The PDK used here is ASAP7 with modified .lib files: the timing, capacitance and power values were changed, while the .lef, .gds and wire RC files are unchanged. All results below are for the modified .lib, and differ from what the original PDK gives.

$ cat config.mk
export PLATFORM = asap7
export DESIGN_NAME = uart_rx
export DESIGN_NICKNAME = d
export VERILOG_FILES = /design/src/rtl/uart_pkg.sv /design/src/rtl/uart_rx.sv
export SDC_FILE = /design/constraint.sdc
export NUM_CORES = 1
export LEC_CHECK = 0
export BUFFER_PORTS_ARGS = -buffer_cell BUFx3_ASAP7_75t_R
export CAP_MARGIN = 20
export CORE_ASPECT_RATIO = 2
export CORE_UTILIZATION = 40
export CORNER = TC
export CTS_CLUSTER_DIAMETER = 20
export CTS_CLUSTER_SIZE = 28
export DETAILED_ROUTE_END_ITERATION = 8
export REMOVE_ABC_BUFFERS = 1
export SYNTH_ARGS = -nofsm -noshare
export SYNTH_HDL_FRONTEND = slang
export SYNTH_SLANG_ARGS = --single-unit
export TC_NLDM_LIB_FILES = /design/modified/asap7sc7p5t_AO_RVT_TT_nldm_211120.lib /design/modified/asap7sc7p5t_INVBUF_RVT_TT_nldm_220122.lib /design/modified/asap7sc7p5t_OA_RVT_TT_nldm_211120.lib /design/modified/asap7sc7p5t_SIMPLE_RVT_TT_nldm_211120.lib /design/modified/asap7sc7p5t_SEQ_RVT_TT_nldm_220123.lib
$ cat constraint.sdc
# times in ps, capacitances in fF
create_clock -name clk -period 510 [get_ports clk]
set_input_delay 102 -clock clk [delete_from_list [all_inputs] [get_ports clk]]
set_output_delay 102 -clock clk [all_outputs]
set_load 1 [all_outputs]
$ cat src/rtl/uart_pkg.sv
`default_nettype none
// ============================================================================
// Package  : uart_pkg
// Purpose  : Shared UART framing constants and receiver state encoding.
// Revision : 1.0 - initial release
// ============================================================================
package uart_pkg;

   typedef enum logic [1:0] {
      ST_IDLE  = 2'd0,
      ST_START = 2'd1,
      ST_DATA  = 2'd2,
      ST_STOP  = 2'd3
   } state_t;

   localparam int CLKS_PER_BIT_DEFAULT = 33;
   // Bit times after the start bit: 7 data + 1 pad + 1 stop.
   localparam int FRAME_BITS = 9;
   localparam int DATA_BITS  = 7;
   localparam int SHIFT_W    = FRAME_BITS - 1;
   localparam int IDX_W      = $clog2(SHIFT_W);
   localparam int CNT_W      = 16;

endpackage : uart_pkg
`default_nettype wire

$ cat src/rtl/uart_rx.sv
`default_nettype none
// ============================================================================
// Module   : uart_rx
// Purpose  : 7-bit UART receiver (start, 7 data LSB first, pad, stop) with a
//            valid/ack handshake and sticky overrun / frame_err flags.
// Revision : 1.0 - initial release
// ============================================================================
module uart_rx
   import uart_pkg::*;
#(
   parameter int CLKS_PER_BIT = CLKS_PER_BIT_DEFAULT
) (
   input  logic                 clk,
   input  logic                 reset,
   input  logic                 rx,
   output logic [DATA_BITS-1:0] data,
   output logic                 valid,
   input  logic                 ack,
   output logic                 overrun,
   output logic                 frame_err
);

   localparam logic [CNT_W-1:0] c_half     = CNT_W'(CLKS_PER_BIT / 2);
   localparam logic [CNT_W-1:0] c_last     = CNT_W'(CLKS_PER_BIT - 1);
   localparam logic [IDX_W-1:0] c_last_idx = IDX_W'(SHIFT_W - 1);

   logic               r_rx_meta;
   logic               r_rxs;
   logic               r_armed;
   state_t             r_state;
   logic [CNT_W-1:0]   r_cnt;
   logic [IDX_W-1:0]   r_bit_idx;
   logic [SHIFT_W-1:0] r_shift;

   always_ff @(posedge clk) begin
      if (reset) begin
         r_rx_meta <= 1'b1;
         r_rxs     <= 1'b1;
         r_armed   <= 1'b1;
         r_state   <= ST_IDLE;
         r_cnt     <= '0;
         r_bit_idx <= '0;
         r_shift   <= '0;
         data      <= '0;
         valid     <= 1'b0;
         overrun   <= 1'b0;
         frame_err <= 1'b0;
      end else begin
         r_rx_meta <= rx;
         r_rxs     <= r_rx_meta;

         if (valid && ack) begin
            valid   <= 1'b0;
            overrun <= 1'b0;
         end

         case (r_state)
            // r_armed demands a high level before a start so a stuck-low line
            // yields one frame only.
            ST_IDLE: begin
               if (r_rxs) begin
                  r_armed <= 1'b1;
               end else if (r_armed) begin
                  r_armed <= 1'b0;
                  r_cnt   <= '0;
                  r_state <= ST_START;
               end
            end
            ST_START: begin
               if (r_cnt == c_half) begin
                  if (!r_rxs) begin
                     r_cnt     <= '0;
                     r_bit_idx <= '0;
                     r_state   <= ST_DATA;
                  end else begin
                     r_state <= ST_IDLE;
                  end
               end else begin
                  r_cnt <= r_cnt + CNT_W'(1);
               end
            end
            ST_DATA: begin
               if (r_cnt == c_last) begin
                  r_cnt     <= '0;
                  r_shift   <= {r_rxs, r_shift[SHIFT_W-1:1]};
                  r_bit_idx <= r_bit_idx + IDX_W'(1);
                  if (r_bit_idx == c_last_idx) begin
                     r_state <= ST_STOP;
                  end
               end else begin
                  r_cnt <= r_cnt + CNT_W'(1);
               end
            end
            ST_STOP: begin
               if (r_cnt == c_last) begin
                  r_cnt     <= '0;
                  r_state   <= ST_IDLE;
                  r_armed   <= r_rxs;
                  data      <= r_shift[DATA_BITS-1:0];
                  valid     <= 1'b1;
                  frame_err <= ~r_rxs;
                  // Overrides the ack clear above: a coincident ack leaves it as is.
                  overrun   <= overrun | (valid & ~ack);
               end else begin
                  r_cnt <= r_cnt + CNT_W'(1);
               end
            end
            default: r_state <= ST_IDLE;
         endcase
      end
   end

endmodule : uart_rx
`default_nettype wire

$ cat asap7_excerpts/config.mk
# Excerpt of asap7/config.mk
# The design's config.mk overrides what is set with ?=.
export DONT_USE_CELLS          = *x1p*_ASAP7* *xp*_ASAP7*
export DONT_USE_CELLS          += SDF* ICG*
export IO_PLACER_H             ?= M4
export IO_PLACER_V             ?= M5
export PLACE_DENSITY ?= 0.60
export MIN_ROUTING_LAYER       ?= M2
export MIN_CLK_ROUTING_LAYER   ?= M4
export MAX_ROUTING_LAYER       ?= M7
$ cat asap7_excerpts/tech.lef
# Excerpt of asap7/lef/asap7_tech_1x_201209.lef
LAYER M1
  TYPE ROUTING ;
  DIRECTION VERTICAL ;
  PITCH 0.036 ;
  WIDTH 0.018 ;
END M1
LAYER M2
  TYPE ROUTING ;
  DIRECTION HORIZONTAL ;
  WIDTH 0.018 ;
  PITCH 0.045 0.036 ;
END M2
LAYER M3
  TYPE ROUTING ;
  DIRECTION VERTICAL ;
  PITCH 0.036 ;
  WIDTH 0.018 ;
END M3
LAYER M4
  TYPE ROUTING ;
  DIRECTION HORIZONTAL ;
  PITCH 0.048 ;
  WIDTH 0.024 ;
END M4
LAYER M5
  TYPE ROUTING ;
  DIRECTION VERTICAL ;
  PITCH 0.048 ;
  WIDTH 0.024 ;
END M5
LAYER M6
  TYPE ROUTING ;
  DIRECTION HORIZONTAL ;
  PITCH 0.064 ;
  WIDTH 0.032 ;
END M6
LAYER M7
  TYPE ROUTING ;
  DIRECTION VERTICAL ;
  PITCH 0.064 ;
  WIDTH 0.032 ;
  TYPE ROUTING ;
  DIRECTION VERTICAL ;
END M7
# Excerpt of asap7/lef/asap7sc7p5t_28_R_1x_220121a.lef
SITE asap7sc7p5t
  CLASS CORE ;
  SIZE 0.054 BY 0.270 ;
END asap7sc7p5t
$ cat asap7_excerpts/setRC.tcl
# Excerpt of asap7/setRC.tcl
# kohm/um and fF/um, for estimates until the routed wires are extracted.
set_layer_rc -layer M2 -resistance 4.62311E-02 -capacitance 1.84542E-01
set_layer_rc -layer M3 -resistance 3.63251E-02 -capacitance 1.53955E-01
set_layer_rc -layer M4 -resistance 2.03083E-02 -capacitance 1.89434E-01
set_layer_rc -layer M5 -resistance 1.93005E-02 -capacitance 1.71593E-01
set_layer_rc -layer M6 -resistance 1.18619E-02 -capacitance 1.76146E-01
set_layer_rc -layer M7 -resistance 1.25311E-02 -capacitance 1.47030E-01
set_wire_rc -signal -resistance 3.23151E-02 -capacitance 1.73323E-01
set_wire_rc -clock -resistance 5.13971E-02 -capacitance 1.44549E-01
$ cat asap7_excerpts/modified/cells.lib
/* Modified .lib (not the original ASAP7 values) */
/* An excerpt, not the whole library; the values are the modified ones that the flow read. It holds,
   for a selection of cell families, the type with the most total area after synthesis of run 1. It
   also covers part of the worst setup path after layout of run 1. Some of that path's arcs have
   their delay table, with only the index points near the path's slews and loads. Where several
   tables fit an arc's edges, the slowest sets its delay; tables that set no delay on this path are
   left out. Further tables are examples, with their first few index points only. Units and nominal
   conditions, the same in each file, are given once. Other cells, attributes and tables are
   omitted. */
/* /design/modified/asap7sc7p5t_AO_RVT_TT_nldm_211120.lib (modified) */
library (asap7sc7p5t_AO_RVT_TT_nldm_211120) {
  delay_model : table_lookup;
  capacitive_load_unit (1,ff);
  leakage_power_unit : "1pW";
  time_unit : "1ps";
  voltage_unit : "1V";
  nom_voltage : 0.7;
  lu_table_template (delay_template_7x7_x1) {
    variable_1 : input_net_transition;
    variable_2 : total_output_net_capacitance;
  }
  cell (AO21x1_ASAP7_75t_R) {
    area : 0.08748;
    pin (Y) {
      direction : output;
      function : "(A1 * A2) + (B)";
      max_capacitance : 46.08;
      timing () {
        related_pin : "B";
        timing_sense : positive_unate;
        timing_type : combinational;
        when : "(!A1 * A2)";
        cell_rise (delay_template_7x7_x1) {
          index_1 ("10, 20");
          index_2 ("0.72, 1.44");
          values ( \
            "14.2734, 17.1169", \
            "17.0044, 19.8565" \
          );
        }
      }
    }
    pin (A1) {
      direction : input;
      capacitance : 0.43926;
    }
    pin (A2) {
      direction : input;
      capacitance : 0.450316;
    }
    pin (B) {
      direction : input;
      capacitance : 0.450882;
    }
  }
  cell (AO221x1_ASAP7_75t_R) {
    area : 0.1458;
    leakage_power () {
      value : 73.1241;
    }
    pin (Y) {
      direction : output;
      function : "(A1 * A2) + (B1 * B2) + (C)";
      max_capacitance : 46.08;
    }
    pin (A1) {
      direction : input;
      capacitance : 0.372809;
    }
    pin (A2) {
      direction : input;
      capacitance : 0.345709;
    }
    pin (B1) {
      direction : input;
      capacitance : 0.40909;
    }
    pin (B2) {
      direction : input;
      capacitance : 0.383114;
    }
    pin (C) {
      direction : input;
      capacitance : 0.38051;
    }
  }
}
/* /design/modified/asap7sc7p5t_INVBUF_RVT_TT_nldm_220122.lib (modified) */
library (asap7sc7p5t_INVBUF_RVT_TT_nldm_211120) {
  lu_table_template (delay_template_7x7_x1) {
    variable_1 : input_net_transition;
    variable_2 : total_output_net_capacitance;
  }
  power_lut_template (power_template_7x7_x1) {
    variable_1 : input_transition_time;
    variable_2 : total_output_net_capacitance;
  }
  cell (BUFx2_ASAP7_75t_R) {
    area : 0.0729;
    leakage_power () {
      value : 70.9415;
    }
    pin (Y) {
      direction : output;
      function : "A";
      max_capacitance : 92.16;
      timing () {
        related_pin : "A";
        timing_sense : positive_unate;
        timing_type : combinational;
        cell_rise (delay_template_7x7_x1) {
          index_1 ("5, 10, 20");
          index_2 ("1.44, 2.88, 5.76");
          values ( \
            "16.7963, 20.0848, 26.0107", \
            "18.5594, 21.7788, 27.8133", \
            "21.7635, 25.0047, 30.9044" \
          );
        }
      }
      internal_power () {
        related_pin : "A";
        rise_power (power_template_7x7_x1) {
          index_1 ("5, 10, 20");
          index_2 ("1.44, 2.88");
          values ( \
            "0.208552, 0.218525", \
            "0.204178, 0.213323", \
            "0.195073, 0.200911" \
          );
        }
      }
    }
    pin (A) {
      direction : input;
      capacitance : 0.438109;
    }
  }
  cell (INVx1_ASAP7_75t_R) {
    area : 0.04374;
    leakage_power () {
      value : 37.3459;
    }
    pin (Y) {
      direction : output;
      function : "!A";
      max_capacitance : 46.08;
      timing () {
        related_pin : "A";
        timing_sense : negative_unate;
        timing_type : combinational;
        cell_rise (delay_template_7x7_x1) {
          index_1 ("5, 10, 20");
          index_2 ("0.72, 1.44");
          values ( \
            "4.21336, 6.00316", \
            "5.30661, 7.0857", \
            "7.07185, 9.31385" \
          );
        }
      }
    }
    pin (A) {
      direction : input;
      capacitance : 0.489743;
    }
  }
}
/* /design/modified/asap7sc7p5t_OA_RVT_TT_nldm_211120.lib (modified) */
library (asap7sc7p5t_OA_RVT_TT_nldm_211120) {
  lu_table_template (delay_template_7x7_x1) {
    variable_1 : input_net_transition;
    variable_2 : total_output_net_capacitance;
  }
  power_lut_template (power_template_7x7_x1) {
    variable_1 : input_transition_time;
    variable_2 : total_output_net_capacitance;
  }
  cell (OA211x2_ASAP7_75t_R) {
    area : 0.11664;
    leakage_power () {
      value : 118.834;
    }
    pin (Y) {
      direction : output;
      function : "(A1 * B * C) + (A2 * B * C)";
      max_capacitance : 92.16;
      timing () {
        related_pin : "A1";
        timing_sense : positive_unate;
        timing_type : combinational;
        cell_rise (delay_template_7x7_x1) {
          index_1 ("40, 80");
          index_2 ("1.44, 2.88");
          values ( \
            "36.2462, 40.3988", \
            "44.6327, 48.8613" \
          );
        }
      }
      internal_power () {
        related_pin : "C";
        when : "(!A1 * A2 * B)";
        rise_power (power_template_7x7_x1) {
          index_1 ("5, 10, 20");
          index_2 ("1.44, 2.88, 5.76");
          values ( \
            "0.167855, 0.173368, 0.180413", \
            "0.166097, 0.171735, 0.179263", \
            "0.164845, 0.17005, 0.177126" \
          );
        }
      }
    }
    pin (A1) {
      direction : input;
      capacitance : 0.439283;
    }
    pin (A2) {
      direction : input;
      capacitance : 0.465217;
    }
    pin (B) {
      direction : input;
      capacitance : 0.354431;
    }
    pin (C) {
      direction : input;
      capacitance : 0.364009;
    }
  }
}
/* /design/modified/asap7sc7p5t_SIMPLE_RVT_TT_nldm_211120.lib (modified) */
library (asap7sc7p5t_SIMPLE_RVT_TT_nldm_211120) {
  lu_table_template (delay_template_7x7_x1) {
    variable_1 : input_net_transition;
    variable_2 : total_output_net_capacitance;
  }
  cell (AND3x1_ASAP7_75t_R) {
    area : 0.08748;
    leakage_power () {
      value : 41.3116;
    }
    pin (Y) {
      direction : output;
      function : "(A * B * C)";
      max_capacitance : 46.08;
    }
    pin (A) {
      direction : input;
      capacitance : 0.442316;
    }
    pin (B) {
      direction : input;
      capacitance : 0.414761;
    }
    pin (C) {
      direction : input;
      capacitance : 0.414217;
    }
  }
  cell (AND4x1_ASAP7_75t_R) {
    area : 0.10206;
    pin (Y) {
      direction : output;
      function : "(A * B * C * D)";
      max_capacitance : 46.08;
      timing () {
        related_pin : "A";
        timing_sense : positive_unate;
        timing_type : combinational;
        cell_rise (delay_template_7x7_x1) {
          index_1 ("40, 80");
          index_2 ("0.72, 1.44");
          values ( \
            "39.2335, 43.8911", \
            "47.2193, 51.9009" \
          );
        }
      }
    }
    pin (A) {
      direction : input;
      capacitance : 0.445965;
    }
    pin (B) {
      direction : input;
      capacitance : 0.414391;
    }
    pin (C) {
      direction : input;
      capacitance : 0.411978;
    }
    pin (D) {
      direction : input;
      capacitance : 0.425834;
    }
  }
  cell (NAND2x1_ASAP7_75t_R) {
    area : 0.08748;
    leakage_power () {
      value : 52.0042;
    }
    pin (Y) {
      direction : output;
      function : "(!A) + (!B)";
      max_capacitance : 46.08;
      timing () {
        related_pin : "A";
        timing_sense : negative_unate;
        timing_type : combinational;
        cell_rise (delay_template_7x7_x1) {
          index_1 ("5, 10, 20");
          index_2 ("0.72, 1.44");
          values ( \
            "6.95266, 8.93867", \
            "8.10197, 10.1532", \
            "10.553, 12.5655" \
          );
        }
      }
    }
    pin (A) {
      direction : input;
      capacitance : 0.693128;
    }
    pin (B) {
      direction : input;
      capacitance : 0.693232;
    }
  }
  cell (NOR2x1_ASAP7_75t_R) {
    area : 0.08748;
    leakage_power () {
      value : 33.6457;
    }
    pin (Y) {
      direction : output;
      function : "(!A * !B)";
      max_capacitance : 46.08;
      timing () {
        related_pin : "A";
        timing_sense : negative_unate;
        timing_type : combinational;
        cell_rise (delay_template_7x7_x1) {
          index_1 ("5, 10, 20");
          index_2 ("0.72, 1.44");
          values ( \
            "5.69764, 7.42002", \
            "6.6207, 8.35668", \
            "8.08626, 10.018" \
          );
        }
      }
    }
    pin (A) {
      direction : input;
      capacitance : 0.710966;
    }
    pin (B) {
      direction : input;
      capacitance : 0.722198;
    }
  }
  cell (OR3x1_ASAP7_75t_R) {
    area : 0.08748;
    leakage_power () {
      value : 56.3083;
    }
    pin (Y) {
      direction : output;
      function : "(A) + (B) + (C)";
      max_capacitance : 46.08;
      timing () {
        related_pin : "A";
        timing_sense : positive_unate;
        timing_type : combinational;
        cell_rise (delay_template_7x7_x1) {
          index_1 ("5, 10, 20");
          index_2 ("0.72, 1.44");
          values ( \
            "7.98282, 9.819", \
            "8.98824, 10.8209", \
            "10.7132, 12.5504" \
          );
        }
      }
    }
    pin (A) {
      direction : input;
      capacitance : 0.485037;
    }
    pin (B) {
      direction : input;
      capacitance : 0.453511;
    }
    pin (C) {
      direction : input;
      capacitance : 0.453745;
    }
  }
  cell (XOR2x2_ASAP7_75t_R) {
    area : 0.16038;
    leakage_power () {
      value : 143.577;
    }
    pin (Y) {
      direction : output;
      function : "(A * !B) + (!A * B)";
      max_capacitance : 92.16;
      timing () {
        related_pin : "A";
        timing_sense : positive_unate;
        timing_type : combinational;
        when : "!B";
        cell_rise (delay_template_7x7_x1) {
          index_1 ("5, 10, 20");
          index_2 ("1.44, 2.88, 5.76");
          values ( \
            "17.246, 20.1708, 25.1835", \
            "18.1491, 21.072, 26.0846", \
            "19.8237, 22.7329, 27.7281" \
          );
        }
      }
    }
    pin (A) {
      direction : input;
      capacitance : 0.920837;
    }
    pin (B) {
      direction : input;
      capacitance : 0.972031;
    }
  }
}
/* /design/modified/asap7sc7p5t_SEQ_RVT_TT_nldm_220123.lib (modified) */
library (asap7sc7p5t_SEQ_RVT_TT_nldm_220123) {
  lu_table_template (delay_template_7x7) {
    variable_1 : input_net_transition;
    variable_2 : total_output_net_capacitance;
  }
  power_lut_template (passive_power_template_7x1) {
    variable_1 : input_transition_time;
  }
  cell (DFFHQNx1_ASAP7_75t_R) {
    area : 0.2916;
    leakage_power () {
      value : 181.492;
    }
    pin (QN) {
      direction : output;
      function : "IQN";
      max_capacitance : 46.08;
      timing () {
        related_pin : "CLK";
        timing_sense : non_unate;
        timing_type : rising_edge;
        cell_rise (delay_template_7x7) {
          index_1 ("10, 20, 40");
          index_2 ("1.44, 2.88, 5.76");
          values ( \
            "48.6756, 55.8993, 68.0076", \
            "51.642, 58.8648, 70.9741", \
            "56.5587, 63.7867, 75.8921" \
          );
        }
      }
    }
    pin (CLK) {
      direction : input;
      capacitance : 0.332315;
      internal_power () {
        when : "(!D * !QN)";
        fall_power (passive_power_template_7x1) {
          index_1 ("5, 10");
          values ( \
            "0.367256, 0.365059" \
          );
        }
      }
    }
    pin (D) {
      direction : input;
      capacitance : 0.391175;
    }
    ff (IQN,IQNN) {
      clocked_on : "CLK";
      next_state : "!D";
    }
  }
}
The following results are with the modified .lib, not the original.
Yosys cells after proc, flatten, opt, wreduce, memory -nomap -nowiden
Cells that the tools add are included.
{"block": "totals", "regBits": 42, "input_bits": 4, "output_inout_bits": 10}
{"block": "op_classes", "add_sub_neg": 2, "eq_ne": 14, "mux": 27, "bitwise_logic": 4, "n_reduce_logical": 11}
{"operator": "two-way mux 16 bit", "count": 5}
{"operator": "one-hot mux 16 bit (3 select lines)", "count": 1}
{"operator": "adder 16 x 1 -> 16 bit (second input constant)", "count": 1}
{"operator": "equality test 16 x 5 -> 1 bit (second input constant)", "count": 1}
{"operator": "equality test 16 x 6 -> 1 bit (second input constant)", "count": 1}
{"operator": "two-way mux 2 bit", "count": 7}
{"operator": "!= test 2 bit (second input constant)", "count": 7}
{"operator": "two-way mux 3 bit", "count": 3}
{"operator": "two-way mux 1 bit", "count": 8}
{"operator": "one-hot mux 2 bit (4 select lines)", "count": 1}
{"operator": "one-hot mux 3 bit (2 select lines)", "count": 1}
{"operator": "AND reduction 2 bit", "count": 3}
{"operator": "AND reduction 6 bit", "count": 1}
{"operator": "equality test 2 bit (second input constant)", "count": 2}
{"operator": "AND reduction 4 bit", "count": 1}
{"operator": "nonzero test 2 bit", "count": 2}
{"operator": "adder 3 x 1 -> 3 bit (second input constant)", "count": 1}
{"operator": "equality test 3 bit (second input constant)", "count": 1}
{"operator": "!= test 3 bit (second input constant)", "count": 1}
{"operator": "AND reduction 3 bit", "count": 1}
{"operator": "equality test 2 x 1 -> 1 bit (second input constant)", "count": 1}
{"operator": "logical NOT 2 bit", "count": 1}
{"operator": "inverter 1 bit", "count": 2}
{"operator": "one-hot mux 1 bit (2 select lines)", "count": 1}
{"operator": "4 further kinds", "count": 4}

Depth between registers and ports, before layout
Gate-level depths: netlist of run 1.
{"block": "depth", "depth_word": 5, "ltp_mapped": 8, "mapped_depth_nobuf": 5}

Worst setup path before layout of run 1
No wires, ideal clock.
{"block": "synth_timing", "path_type": "flip-flop to flip-flop", "start": "register r_cnt[0]", "end": "register r_bit_idx[2]", "arrival_ps": 260.9, "t_required_ps": 497.8, "path_slack_ps": 237.0, "stages_incl_launch_ff": 7, "path_buffers": 1, "path_cell_list": "DFFHQNx1 AND4x1 AND4x2 AND5x1 OA21x2 AO221x1 BUFx2"}
{"block": "synth_between", "elab_chain_cells": 3, "word_cells_on_any_way": 5, "cone_classes": "eq/ne (4); reduce/logical (1)"}
{"element": "start, declared", "line": "uart_rx.sv:31", "source": "logic [CNT_W-1:0] r_cnt;"}
{"element": "start signal, assigned", "line": "uart_rx.sv:79", "source": "r_cnt <= r_cnt + CNT_W'(1);"}
{"element": "start signal, assigned", "line": "uart_rx.sv:91", "source": "r_cnt <= r_cnt + CNT_W'(1);"}
{"element": "start signal, assigned", "line": "uart_rx.sv:105", "source": "r_cnt <= r_cnt + CNT_W'(1);"}
{"element": "equality test 16 x 6 -> 1 bit / equality test 16 x 5 -> 1 bit (equally long branches)", "line": "uart_rx.sv:83, uart_rx.sv:70"}
{"element": "!= test 2 bit (no line)"}
{"element": "AND reduction 4 bit (no line) *"}
{"element": "end signal, assigned", "line": "uart_rx.sv:86", "source": "r_bit_idx <= r_bit_idx + IDX_W'(1);"}
{"element": "end, declared", "line": "uart_rx.sv:32", "source": "logic [IDX_W-1:0] r_bit_idx;"}
Every way passes the cells marked *; elsewhere a longest branch is shown, timed or not.
A chain may end at the register's enable or synchronous reset.

Worst setup path in the final report of run 1
{"block": "layout_timing", "start": "register r_cnt[0]", "end": "register r_bit_idx[1]"}
Same word-level chain as after synthesis.

Cells and area after synthesis of run 1, for the excerpt's cell types
{"cell": "DFFHQNx1", "count": 42, "total_area_um2": 12.247}
{"cell": "BUFx2", "count": 34, "total_area_um2": 2.479}
{"cell": "OA211x2", "count": 20, "total_area_um2": 2.333}
{"cell": "NAND2x1", "count": 24, "total_area_um2": 2.100}
{"cell": "AND3x1", "count": 18, "total_area_um2": 1.575}
{"cell": "INVx1", "count": 26, "total_area_um2": 1.137}
{"cell": "OR3x1", "count": 11, "total_area_um2": 0.962}
{"cell": "NOR2x1", "count": 9, "total_area_um2": 0.787}
{"cell": "XOR2x2", "count": 4, "total_area_um2": 0.642}
{"cell": "AND4x1", "count": 6, "total_area_um2": 0.612}
{"cell": "AO221x1", "count": 2, "total_area_um2": 0.292}
{"cell": "AO21x1", "count": 3, "total_area_um2": 0.262}
{"cell": "other types (16)", "count": 58, "total_area_um2": 6.299}
{"cell": "total", "count": 257, "total_area_um2": 31.726}

Worst setup path after layout of run 1, arc by arc
Loads are pin plus wire capacitance. Wire resistance can move a delay away from a plain table lookup.
{"block": "layout_launch", "path_type": "flip-flop to flip-flop", "launch_clock_arrival_ps": 51.6}
{"cell": "DFFHQNx1", "pins": "CLK -> QN", "edge_in_out": "rise -> rise", "input_wire_delay_ps": 0.0, "in_slew_ps": 19.0, "fanout": 7, "load_fF": 3.88, "cell_delay_ps": 62.6}
{"cell": "AND4x1", "pins": "A -> Y", "edge_in_out": "rise -> rise", "input_wire_delay_ps": 0.3, "in_slew_ps": 42.4, "fanout": 2, "load_fF": 1.24, "cell_delay_ps": 43.0}
{"cell": "AND4x1", "pins": "C -> Y", "edge_in_out": "rise -> rise", "input_wire_delay_ps": 0.1, "in_slew_ps": 21.7, "fanout": 6, "load_fF": 4.12, "cell_delay_ps": 53.8}
{"cell": "AND3x1", "pins": "B -> Y", "edge_in_out": "rise -> rise", "input_wire_delay_ps": 0.5, "in_slew_ps": 50.2, "fanout": 10, "load_fF": 7.16, "cell_delay_ps": 66.0}
{"cell": "OA211x2", "pins": "A1 -> Y", "edge_in_out": "rise -> rise", "input_wire_delay_ps": 0.4, "in_slew_ps": 78.1, "fanout": 1, "load_fF": 0.49, "cell_delay_ps": 41.4}
{"cell": "AO21x1", "pins": "B -> Y", "edge_in_out": "rise -> rise", "input_wire_delay_ps": 0.0, "in_slew_ps": 11.8, "fanout": 1, "load_fF": 0.47, "cell_delay_ps": 13.8}
{"block": "layout_path_end", "arrival_ps": 333.7, "t_required_ps": 552.4, "path_slack_ps": 218.7}

The following results are with the modified .lib, not the original.
==> impl_metrics.csv, run 1 <==
group,metric,value,unit
outcome,run_status,"finished clean",
setup_path,worst_setup_sp_type,"register",
global_route,grt_start_max_net_pins,30,
cts,worst_setup_hold_path_clk_slew,19,ps
setup_path,r2r_start,"r_cnt[0]$_SDFFE_PP0P_",
sta,final_period_minus_worst_setup_slack,291,ps
cts,ctsHtreeMaxLevel,2,
cts,post-cts-setup-buffers,0,
flow_run,maxCapViolations,0,
cts,numCtsBuffers,5,
hold_path,worstHoldPathType,"register to register",
detailed_routing,detailroute.wirelength.m4,18,µm
synthesis,synth-adder-area-share,0,%
synthesis,synthesized_area_fraction_occupied_by_ao_oa_aoi_and_oai_cells,16.6,%
synthesis,synthesis.area,31.7,µm²
global_route,wire_length_of_the_first_global_routing_pass,814,µm
floorplanning,fp.dieW,8.30,µm
global_route,first_global_vias,1861,
placed_design,hpwl,358,µm
power,post-layout-total-power,0.144,mW
detailed_routing,post_drt_via_cell_ratio,5.74,
setup_path,critical_path_class,"register to register",
sta,final_worst_path_period_share,57.1,%
power,p_leak,19.9,nW
global_route,gr-total-overflow,0,
finish,diodes,0,
synthesis,post_synth.cell_area_avg,0.123,µm²
sta,setup_tns,0,ps
finish,post_route_cells_drive_above_1_share,31.6,%
setup_path,reg2reg_setup_slack,219,ps
synthesis,synth_top_area_share,38.6,%
synthesis,synth.lib_cells_used.distinct,28,
detailed_routing,drt-m2-wl,174,µm
detailed_routing,drt_first_iter_violations,19,
cts,cts_tree,"done",
synthesis,post_synth_inst_count,257,
cts,worstSkewPairLatency,52,ps
placed_design,global_placer_s_final_weighted_congestion,0.484,
synthesis,ys_dominant_reg_cell,"DFFHQNx1",
floorplanning,ioPinCount,14,
sta,rsz0062_at_grt,"false",
power,ir_worst_vdd,0.898,mV
floorplanning,die_height,14.6,µm
synthesis,synth.yosys.seq_area_share,38.6,%
detailed_routing,detailroute.via_count,1888,
floorplanning,fp.dieArea,121,µm²
setup_path,critPathArrivalTime,334,ps
cts,root_buffer,"BUFx4",
synthesis,synth.area.top_cells,"DFFHQNx1 (39%), BUFx2 (7.8%), OA211x2 (7.4%)",
power,power.density_cell_area,4310,mW/mm²
sta,max_freq,3430,MHz
sta,timing.max_slew.rel_slack,69.7,%
detailed_routing,drc,0,
synthesis,synth-seq-cells,42,
cts,maximum_buffer_depth_of_the_clock_tree,2,
setup_path,endpoint_kind,"register",
floorplanning,initial_core_utilization,40.8,%
sta,number_of_endpoints_failing_setup_at_the_final_stage,0,
detailed_routing,dr_wl_cell,1.47,µm
sta,finalMaxSlewViolations,0,
finish,area_delta_synth_final,5.15,%
synthesis,netlist.top_cell.by_area,"DFFHQNx1",
detailed_routing,m3_routed_length,277,µm
cts,cts_resized,0,
detailed_routing,antenna_violating_nets_post_route,0,
sta,worst_slew_pin_slew,97.0,ps
floorplanning,core_area,77.8,µm²
sta,hold_viol_final,0,
cts,clock_sinks,42,
detailed_routing,detailedRoute.firstPassIterationCount,4,
floorplanning,placementRows,46,
finish,fill_count,410,
setup_path,worst-path-max-fanout,10,
sta,timing.clock.skew,2.55,ps
cts,hold_fix_buffer_count_after_cts,0,
synthesis,ys.warnings.count,1,
synthesis,synth-simple-area-share,28.8,%
setup_path,data_required_time_at_the_worst_endpoint,552,ps
finish,final_nets,240,
setup_path,worstSetupStartpoint,"r_cnt[0]$_SDFFE_PP0P_",
synthesis,synth_async_sr_flop_share,0,%
hold_path,holdCritStartpoint,"r_rx_meta$_SDFF_PP1_",
global_route,grt.total_usage,5.33,%
synthesis,synthXorXnorAreaFrac,2.53,%
sta,worst_slack_on_hold_paths,39.0,ps
synthesis,largest_family_of_logic_cells_by_synthesized_area,"simple AND/OR/NAND/NOR gates",
placed_design,numPortBuffers,13,
detailed_routing,finalWirelength,485,µm
per-stage QoR:
stage	instance area (µm²)	setup slack, ps	util (%)	std cells
4_1_cts	33.4	221	42.9	329
3_5_place_dp	32.4	220	41.6	321
5_1_grt	33.4	209	42.9	329
3_3_place_gp	32.4	224	41.6	321
6_report	33.4	219	42.9	329
2_1_floorplan	28.6	239	-	216
cell usage in the layout, fill, tap and decap left out, types with 8 or more instances in the layout:
cell type  count
DFFHQNx1      42
OR3x1         11
NOR2x1         9
AND3x1        18
OA21x2         8
BUFx3         13
NAND2x1       24
AND2x2        14
OA211x2       20
INVx1         26
state kept, by name, indices dropped and copies added (netlist names):
signal	cells
r_state	2
r_rxs	1
valid	1
data	7
r_shift	8
overrun	1
frame_err	1
r_armed	1
r_bit_idx	3
r_cnt	16
r_rx_meta	1
Yosys cell counts (6+ instances only):
cell	count
OR4x1	6
BUFx3	6
BUFx2	34
AND2x2	14
OA211x2	20
NAND2x1	24
AND4x1	6
AND3x1	18
DFFHQNx1	42
INVx1	26
NOR2x1	9
OR3x1	11
OAI21x1	6
OA21x2	8
report_power, final:
| part | internal [mW] | switching, mW | leakage, nW |
|---|---|---|---|
| Clock | 0.0411 | 0.0239 | 0.630 |
| Sequential | 0.0633 | 0.00182 | 7.26 |
| Combinational | 0.00603 | 0.00772 | 12.0 |
metal layers:
metal | vias up | share of wire (%) | global-route usage, %
M7 | - | 0 | 0
M6 | 0 | 0 | 0
M5 | 0 | 3.1 | 2.16
M4 | 15 | 3.7 | 1.49
M3 | 42 | 57 | 12.4
M2 | 1030 | 36 | 9.59
M1 | 801 | - | -
kinds of logic (layout without fill, tap and decap cells):
family	count (synthesis)	in the layout
AOI/OAI and AO/OA	44	44
buffers and inverters	67	47
DFF	42	42
xor gates and xnor gates	5	5
and+or+nand+nor	99	99
path summary, 6_finish.rpt:
path | to | cells past startpoint
worst max-delay path | r_bit_idx[1]$_SDFFE_PP0P_ | 5
worst min-delay path | r_rxs$_SDFF_PP1_ | 1
worst max register to register | r_bit_idx[1]$_SDFFE_PP0P_ | 5
worst min register to register | r_rxs$_SDFF_PP1_ | 1
area by class of cell:
class	count	area, µm²	area share [%]
clock buffers	8	0.962	2.88
inverters	26	1.14	3.41
repair buffers	13	1.14	3.41
flip-flops and latches	42	12.2	36.7
well taps	92	2.68	8.04
multi-input cells	148	15.2	45.5
worst max-delay path: stages (launching register included):
cell      delay [ps]
DFFHQNx1          63
AND4x1            43
AND4x1            54
AND3x1            66
OA211x2           41
AO21x1            14
(Power assumes the default switching activity.)
==> run 2, diff against run 1 <==
==> constraint.sdc (replaced) <==
# times in ps, capacitances in fF
create_clock -name clk -period 270 [get_ports clk]
set_input_delay 54 -clock clk [delete_from_list [all_inputs] [get_ports clk]]
set_output_delay 54 -clock clk [all_outputs]
set_load 1 [all_outputs]
The following results are with the modified .lib, not the original.
==> run 2 against run 1 <==
Effect of this change: cell count up 7.6%; via count up 6.2%; clock skew up 0.21 ps.
==> impl_metrics.csv, run 2 (same netlist as run 1, synthesis figures left out) <==
group,metric,value,unit
sta,max_freq,3870,MHz
finish,reg_top3,"r_cnt x16, r_shift x8, data x7",
power,combinationalPowerShare,14.2,%
floorplanning,ioPinCount,14,
finish,fill_count,417,
sta,timing.max_slew.rel_slack,78.5,%
flow_run,maxCapViolations,0,
power,switchingPower,0.0649,mW
floorplanning,fp.dieW,8.30,µm
placed_design,global_placer_s_final_weighted_congestion,0.510,
power,internal_cell_power,0.194,mW
floorplanning,core_area,77.8,µm²
outcome,run_status,"finished clean",
setup_path,timing.critical_path.slowest_stage_cell,"DFFHQNx1",
finish,diodes,0,
finish,seq_area,12.2,µm²
finish,layout.cells.most_common,"DFFHQNx1",
power,p_leak,22.3,nW
sta,rsz0062_at_grt,"false",
setup_path,critical_path.max_stage_delay,60,ps
finish,post_route_cells_drive_above_1_share,38.5,%
detailed_routing,detailedRoute.firstPassIterationCount,2,
floorplanning,initial_core_utilization,40.8,%
sta,setup_tns,0,ps
cts,root_buffer,"BUFx4",
detailed_routing,drt_first_iter_violations,48,
sta,final_period_minus_worst_setup_slack,259,ps
setup_path,data_required_time_at_the_worst_endpoint,312,ps
setup_path,critPathArrivalTime,300,ps
detailed_routing,detailroute.via_count,2005,
finish,area_delta_synth_final,12.2,%
sta,worst_slew_pin_slew,68.9,ps
sta,hold_viol_final,0,
cts,worst_setup_hold_path_clk_slew,20,ps
detailed_routing,antenna_violating_nets_post_route,0,
power,power.density_cell_area,7280,mW/mm²
power,share_seq_of_total_power,46.6,%
finish,final_nets,266,
cts,worstSkewPairLatency,52,ps
setup_path,worst_setup_sp_type,"register",
power,ir_worst_vdd,2.15,mV
power,p_clk_share,39.1,%
setup_path,worst-path-max-fanout,12,
floorplanning,die_height,14.6,µm
sta,timing.clock.skew,2.76,ps
placed_design,hpwl,405,µm
setup_path,critical_path_class,"register to register",
hold_path,worstHoldPathType,"input port to register",
detailed_routing,drc,0,
finish,commonest_cells_after_routing_fill_and_taps_aside,"DFFHQNx1 (42), BUFx3 (39), INVx1 (26)",
floorplanning,placementRows,46,
sta,number_of_endpoints_failing_setup_at_the_final_stage,0,
finish,largest_register_ff_count,16,
cts,numCtsBuffers,5,
global_route,wire_length_of_the_first_global_routing_pass,866,µm
detailed_routing,dr_wl_cell,1.46,µm
power,post-layout-total-power,0.259,mW
cts,ctsHtreeMaxLevel,2,
finish,top_register,"r_cnt",
global_route,first_global_vias,1993,
sta,finalMaxSlewViolations,0,
floorplanning,fp.dieArea,121,µm²
cts,maximum_buffer_depth_of_the_clock_tree,2,
cts,cts_tree,"done",
power,switching_fraction,25.0,%
detailed_routing,finalWirelength,516,µm
detailed_routing,post_drt_via_cell_ratio,5.66,
setup_path,endpoint_kind,"register",
cts,clock_sinks,42,
finish,multiInputGateArea,15.4,µm²
global_route,gr-total-overflow,0,
setup_path,timing.critical_path.cells,"AND4x1 -> AND4x2 -> AO31x2 -> OA31x2 -> AND3x1",
global_route,grt_start_max_net_pins,20,
global_route,grt.total_usage,5.66,%
sta,final_worst_path_period_share,95.8,%
placed_design,numPortBuffers,13,
run 2: cell count changes in the layout (fill, tap and decap cells not counted), sizes merged:
| cell | change |
|---|---|
| BUF | +24 |
| INV | +1 |
run 2: worst max-delay path: cells and delay by family (launching register included):
kind	cells	cell delay [ps]
AOI/OAI and AO/OA	2	66
and+or+nand+nor	3	120
DFF	1	60
run 2: final timing paths:
check                              from                     end  slack [ps]  depth (start not counted)
setup / recovery  r_cnt[1]$_SDFFE_PP0P_  r_cnt[13]$_SDFFE_PP0P_          11                          5
hold / removal                       rx    r_rx_meta$_SDFF_PP1_          13                          2
setup reg to reg  r_cnt[1]$_SDFFE_PP0P_  r_cnt[13]$_SDFFE_PP0P_          11                          5
hold reg to reg    r_rx_meta$_SDFF_PP1_        r_rxs$_SDFF_PP1_          38                          1
run 2: area by class of cell:
cell class | instances | area share, %
clock inverter | 1 | 0.205
timing repair buffer | 39 | 9.58
clock buffer | 6 | 1.92
multi-input combinational | 148 | 43.2
inverter | 26 | 3.19
sequential | 42 | 34.4
tap | 92 | 7.53
run 2: metal layers:
| layer | global-route usage [%] | wire length (µm) | share of wire [%] | up-vias |
|---|---|---|---|---|
| M1 | - | - | - | 852 |
| M2 | 9.74 | 175 | 34 | 1075 |
| M3 | 13.6 | 304 | 59 | 63 |
| M4 | 1.42 | 21 | 4.1 | 15 |
| M5 | 2.26 | 15 | 2.9 | 0 |
| M6 | 0 | 0 | 0 | 0 |
| M7 | 0 | 0 | 0 | - |
run 2: what timing repair did:
item,4_1_cts,5_1_grt
setup buffers,0,1
endpoints found under the setup margin,0,2
hold buffers,0,0
gates resized for setup,0,1
run 2: power groups by stage:
stage                     Combinational, mW  Clock, mW  Sequential, mW
after global placement               0.0364          0           0.125
after CTS                            0.0366      0.104           0.121
final                                0.0369      0.101           0.121
after detailed placement             0.0365          0           0.126
after global routing                 0.0389      0.109           0.121
after floorplan                      0.0211          0           0.127
run 2: metrics by stage:
| stage | cells | hold slack (ps) | setup WS, ps | cell area (µm²) | utilization (%) |
|---|---|---|---|---|---|
| 6_report | 354 | 12.8 | 11.4 | 35.6 | 45.8 |
| 4_1_cts | 353 | 11.4 | 1.23 | 35.3 | 45.4 |
| 2_1_floorplan | 216 | 36.6 | -1.40 | 28.6 | - |
| 3_3_place_gp | 346 | 37.8 | 2.56 | 34.6 | 44.5 |
| 5_1_grt | 354 | 9.69 | 2.52 | 35.6 | 45.8 |
| 3_5_place_dp | 346 | 38.1 | -1.37 | 34.6 | 44.5 |
==> run 3, diff against run 2 <==
--- a/config.mk
+++ b/config.mk
@@ -5,6 +5,7 @@
 export SDC_FILE = /design/constraint.sdc
 export NUM_CORES = 1
 export LEC_CHECK = 0
+export ABC_AREA = 1
 export BUFFER_PORTS_ARGS = -buffer_cell BUFx3_ASAP7_75t_R
 export CAP_MARGIN = 20
 export CORE_ASPECT_RATIO = 2
@@ -14,6 +15,7 @@
 export CTS_CLUSTER_SIZE = 28
 export DETAILED_ROUTE_END_ITERATION = 8
 export REMOVE_ABC_BUFFERS = 1
+export SLEW_MARGIN = 20
 export SYNTH_ARGS = -nofsm -noshare
 export SYNTH_HDL_FRONTEND = slang
 export SYNTH_SLANG_ARGS = --single-unit
The following results are with the modified .lib, not the original.
==> run 3 against run 2 <==
Effect of this change: cell area grew 18%; largest power group unchanged; non-clock buffer count shrank 26; cell count grew 22%; count of clock-buffer cells in the layout is the same; critical path type unchanged.
==> impl_metrics.csv, run 3 <==
group,metric,value,unit
outcome,run_status,"finished clean",
placed_design,placed_cell_area,41.1,µm²
hold_path,worstHoldPathType,"input port to register",
synthesis,post_synth_inst_count,320,
cts,worst_setup_hold_path_clk_slew,22,ps
setup_path,critPathBufInv,1,
setup_path,critical_path.max_stage_delay,69,ps
floorplanning,core_area,92.6,µm²
detailed_routing,post_drt_via_cell_ratio,4.97,
finish,fill_count,489,
detailed_routing,dr_wl_cell,1.28,µm
setup_path,data_required_time_at_the_worst_endpoint,314,ps
synthesis,yosys.cell_count.top_type,"NOR2x1",
finish,area_delta_synth_final,9.93,%
detailed_routing,drt_first_iter_violations,30,
floorplanning,placementRows,50,
placed_design,hpwl,426,µm
sta,number_of_endpoints_failing_setup_at_the_final_stage,0,
sta,worst_slack_on_hold_paths,6.31,ps
sta,max_freq,5330,MHz
setup_path,critical_path_class,"register to register",
synthesis,post_synth.cell_area_avg,0.119,µm²
power,ir_worst_vdd,2.30,mV
floorplanning,die_height,15.8,µm
finish,multiInputGateArea,22.6,µm²
cts,post-cts-setup-buffers,0,
setup_path,endpoint_kind,"register",
finish,commonest_cells_after_routing_fill_and_taps_aside,"NOR2x1 (130), INVx1 (50), DFFHQNx1 (42)",
synthesis,synthesis.area,38.2,µm²
detailed_routing,finalWirelength,555,µm
setup_path,timing.critical_path.cells,"NAND2x2 -> NOR2x2 -> NAND2x2 -> NOR2x2 -> NAND2x2 -> INVx1 -> OR3x1 -> NAND3x1",
placed_design,numPortBuffers,13,
sta,hold_viol_final,0,
synthesis,synth_async_sr_flop_share,0,%
global_route,wire_length_of_the_first_global_routing_pass,965,µm
cts,ctsHtreeMaxLevel,2,
synthesis,synth-seq-cells,42,
cts,worstSkewPairLatency,54,ps
cts,hold_fix_buffer_count_after_cts,0,
detailed_routing,antenna_violating_nets_post_route,0,
flow_run,maxCapViolations,0,
cts,cts_tree,"done",
setup_path,r2r_end,"r_armed$_SDFFE_PP1P_",
floorplanning,ioPinCount,14,
setup_path,worst_path_dominant_cell_family,"simple AND/OR/NAND/NOR gates",
hold_path,holdCritStartpoint,"rx",
synthesis,synthTopCellsByCount,"NOR2x1 (130), INVx1 (50), DFFHQNx1 (42)",
finish,seq_area,12.2,µm²
floorplanning,fp.dieArea,141,µm²
floorplanning,fp.dieW,8.91,µm
setup_path,timing.critical_path.slowest_stage_cell,"DFFHQNx1",
global_route,first_global_vias,2309,
global_route,grt_start_max_net_pins,40,
sta,rsz0062_at_grt,"false",
placed_design,global_placer_s_final_weighted_congestion,0.508,
finish,post_route_cells_drive_above_1_share,12.0,%
setup_path,critical_path.most_common_cell,"NAND2x2",
power,power.density_cell_area,8160,mW/mm²
setup_path,r2r_start,"r_cnt[8]$_SDFFE_PP0P_",
finish,fin_area,42.0,µm²
sta,worst_slew_pin_slew,123,ps
detailed_routing,detailedRoute.firstPassIterationCount,2,
setup_path,reg2reg_setup_slack,82,ps
detailed_routing,detailroute.via_count,2148,
synthesis,synth_top_area_share,32.1,%
setup_path,critPathArrivalTime,231,ps
sta,timing.clock.skew,3.57,ps
finish,diodes,0,
setup_path,worst-path-max-fanout,17,
finish,layout.cells.most_common,"NOR2x1",
cts,maximum_buffer_depth_of_the_clock_tree,2,
synthesis,synth.yosys.seq_area_share,32.1,%
cts,cts_resized,0,
cts,root_buffer,"BUFx4",
synthesis,netlist.top_cell.by_area,"DFFHQNx1",
sta,timing.max_slew.rel_slack,61.5,%
sta,final_worst_path_period_share,69.5,%
setup_path,rr_worst_depth,8,
setup_path,worst_setup_sp_type,"register",
synthesis,synth.area.top_cells,"DFFHQNx1 (32%), NOR2x1 (30%), AOI211x1 (7.3%)",
power,p_leak,20.1,nW
finish,reg_top3,"r_cnt x16, r_shift x8, data x7",
floorplanning,initial_core_utilization,41.2,%
finish,final_nets,335,
cts,clock_sinks,42,
sta,finalMaxSlewViolations,0,
cts,numCtsBuffers,5,
hold_path,min_path_cells,3,
finish,top_register,"r_cnt",
synthesis,synth.lib_cells_used.distinct,22,
hold_path,min_to,"r_rx_meta$_SDFF_PP1_",
synthesis,ys.warnings.count,1,
sta,setup_tns,0,ps
global_route,gr-total-overflow,0,
global_route,grt.total_usage,5.37,%
finish,largest_register_ff_count,16,
detailed_routing,drc,0,
sta,final_period_minus_worst_setup_slack,188,ps
synthesis,ys_dominant_reg_cell,"DFFHQNx1",
==> run 3: tightest hold or removal path, delay by kind of cell <==
kind | cells | cell delay [ps]
buffers and inverters | 2 | 16
and+or+nand+nor | 1 | 4
==> run 3: area by class of cell <==
class | instances | area share [%]
clock buffer | 6 | 1.63
clock inverter | 2 | 0.452
inverter | 50 | 5.21
multi-input combinational | 219 | 53.9
sequential | 42 | 29.2
tap | 100 | 6.95
timing repair buffer | 13 | 2.71
==> run 3: worst max-delay path by stage <==
stage / from / end / depth (start not counted)
3_3_place_gp: r_cnt[8]$_SDFFE_PP0P_ / r_armed$_SDFFE_PP1P_ / 8
5_1_grt: r_cnt[8]$_SDFFE_PP0P_ / r_armed$_SDFFE_PP1P_ / 8
6_report: r_cnt[8]$_SDFFE_PP0P_ / r_armed$_SDFFE_PP1P_ / 8
4_1_cts: r_cnt[8]$_SDFFE_PP0P_ / r_armed$_SDFFE_PP1P_ / 8
2_1_floorplan: r_cnt[8]$_SDFFE_PP0P_ / r_armed$_SDFFE_PP1P_ / 8
3_5_place_dp: r_cnt[8]$_SDFFE_PP0P_ / r_armed$_SDFFE_PP1P_ / 8
==> run 3: metrics by stage <==
| step | util, % | power (mW) | cells | worst slack, ps |
|---|---|---|---|---|
| 2_1_floorplan | - | 0.222 | 311 | 90.6 |
| 3_3_place_gp | 44.4 | 0.241 | 424 | 81.6 |
| 3_5_place_dp | 44.4 | 0.241 | 424 | 77.7 |
| 4_1_cts | 45.3 | 0.349 | 432 | 81.5 |
| 5_1_grt | 45.3 | 0.359 | 432 | 73.5 |
| 6_report | 45.3 | 0.343 | 432 | 82.2 |
==> run 3: where the power goes <==
part	switching (mW)	internal (mW)
clock network	0.0511	0.0581
logic	0.0724	0.0285
registers	0.00698	0.126
total	0.131	0.212
==> run 3: cell families (layout without fill, tap and decap cells) <==
| logic type | count (synthesis) | count (layout) | synth area share (%) |
|---|---|---|---|
| and+or+nand+nor | 183 | 183 | 45.2 |
| buffers and inverters | 59 | 71 | 8.71 |
| DFF | 42 | 42 | 32.1 |
| AOI/OAI and AO/OA | 28 | 28 | 10.6 |
| xor gates and xnor gates | 8 | 8 | 3.36 |
==> run 3: routing by layer <==
layer / GRT usage (%) / wire, µm / share of wire [%]
M3: 12.9 / 325 / 59
M2: 9.36 / 197 / 35
M7: 0 / 0 / 0
M6: 0 / 0 / 0
M4: 1.19 / 13 / 2.3
M5: 2.29 / 19 / 3.4
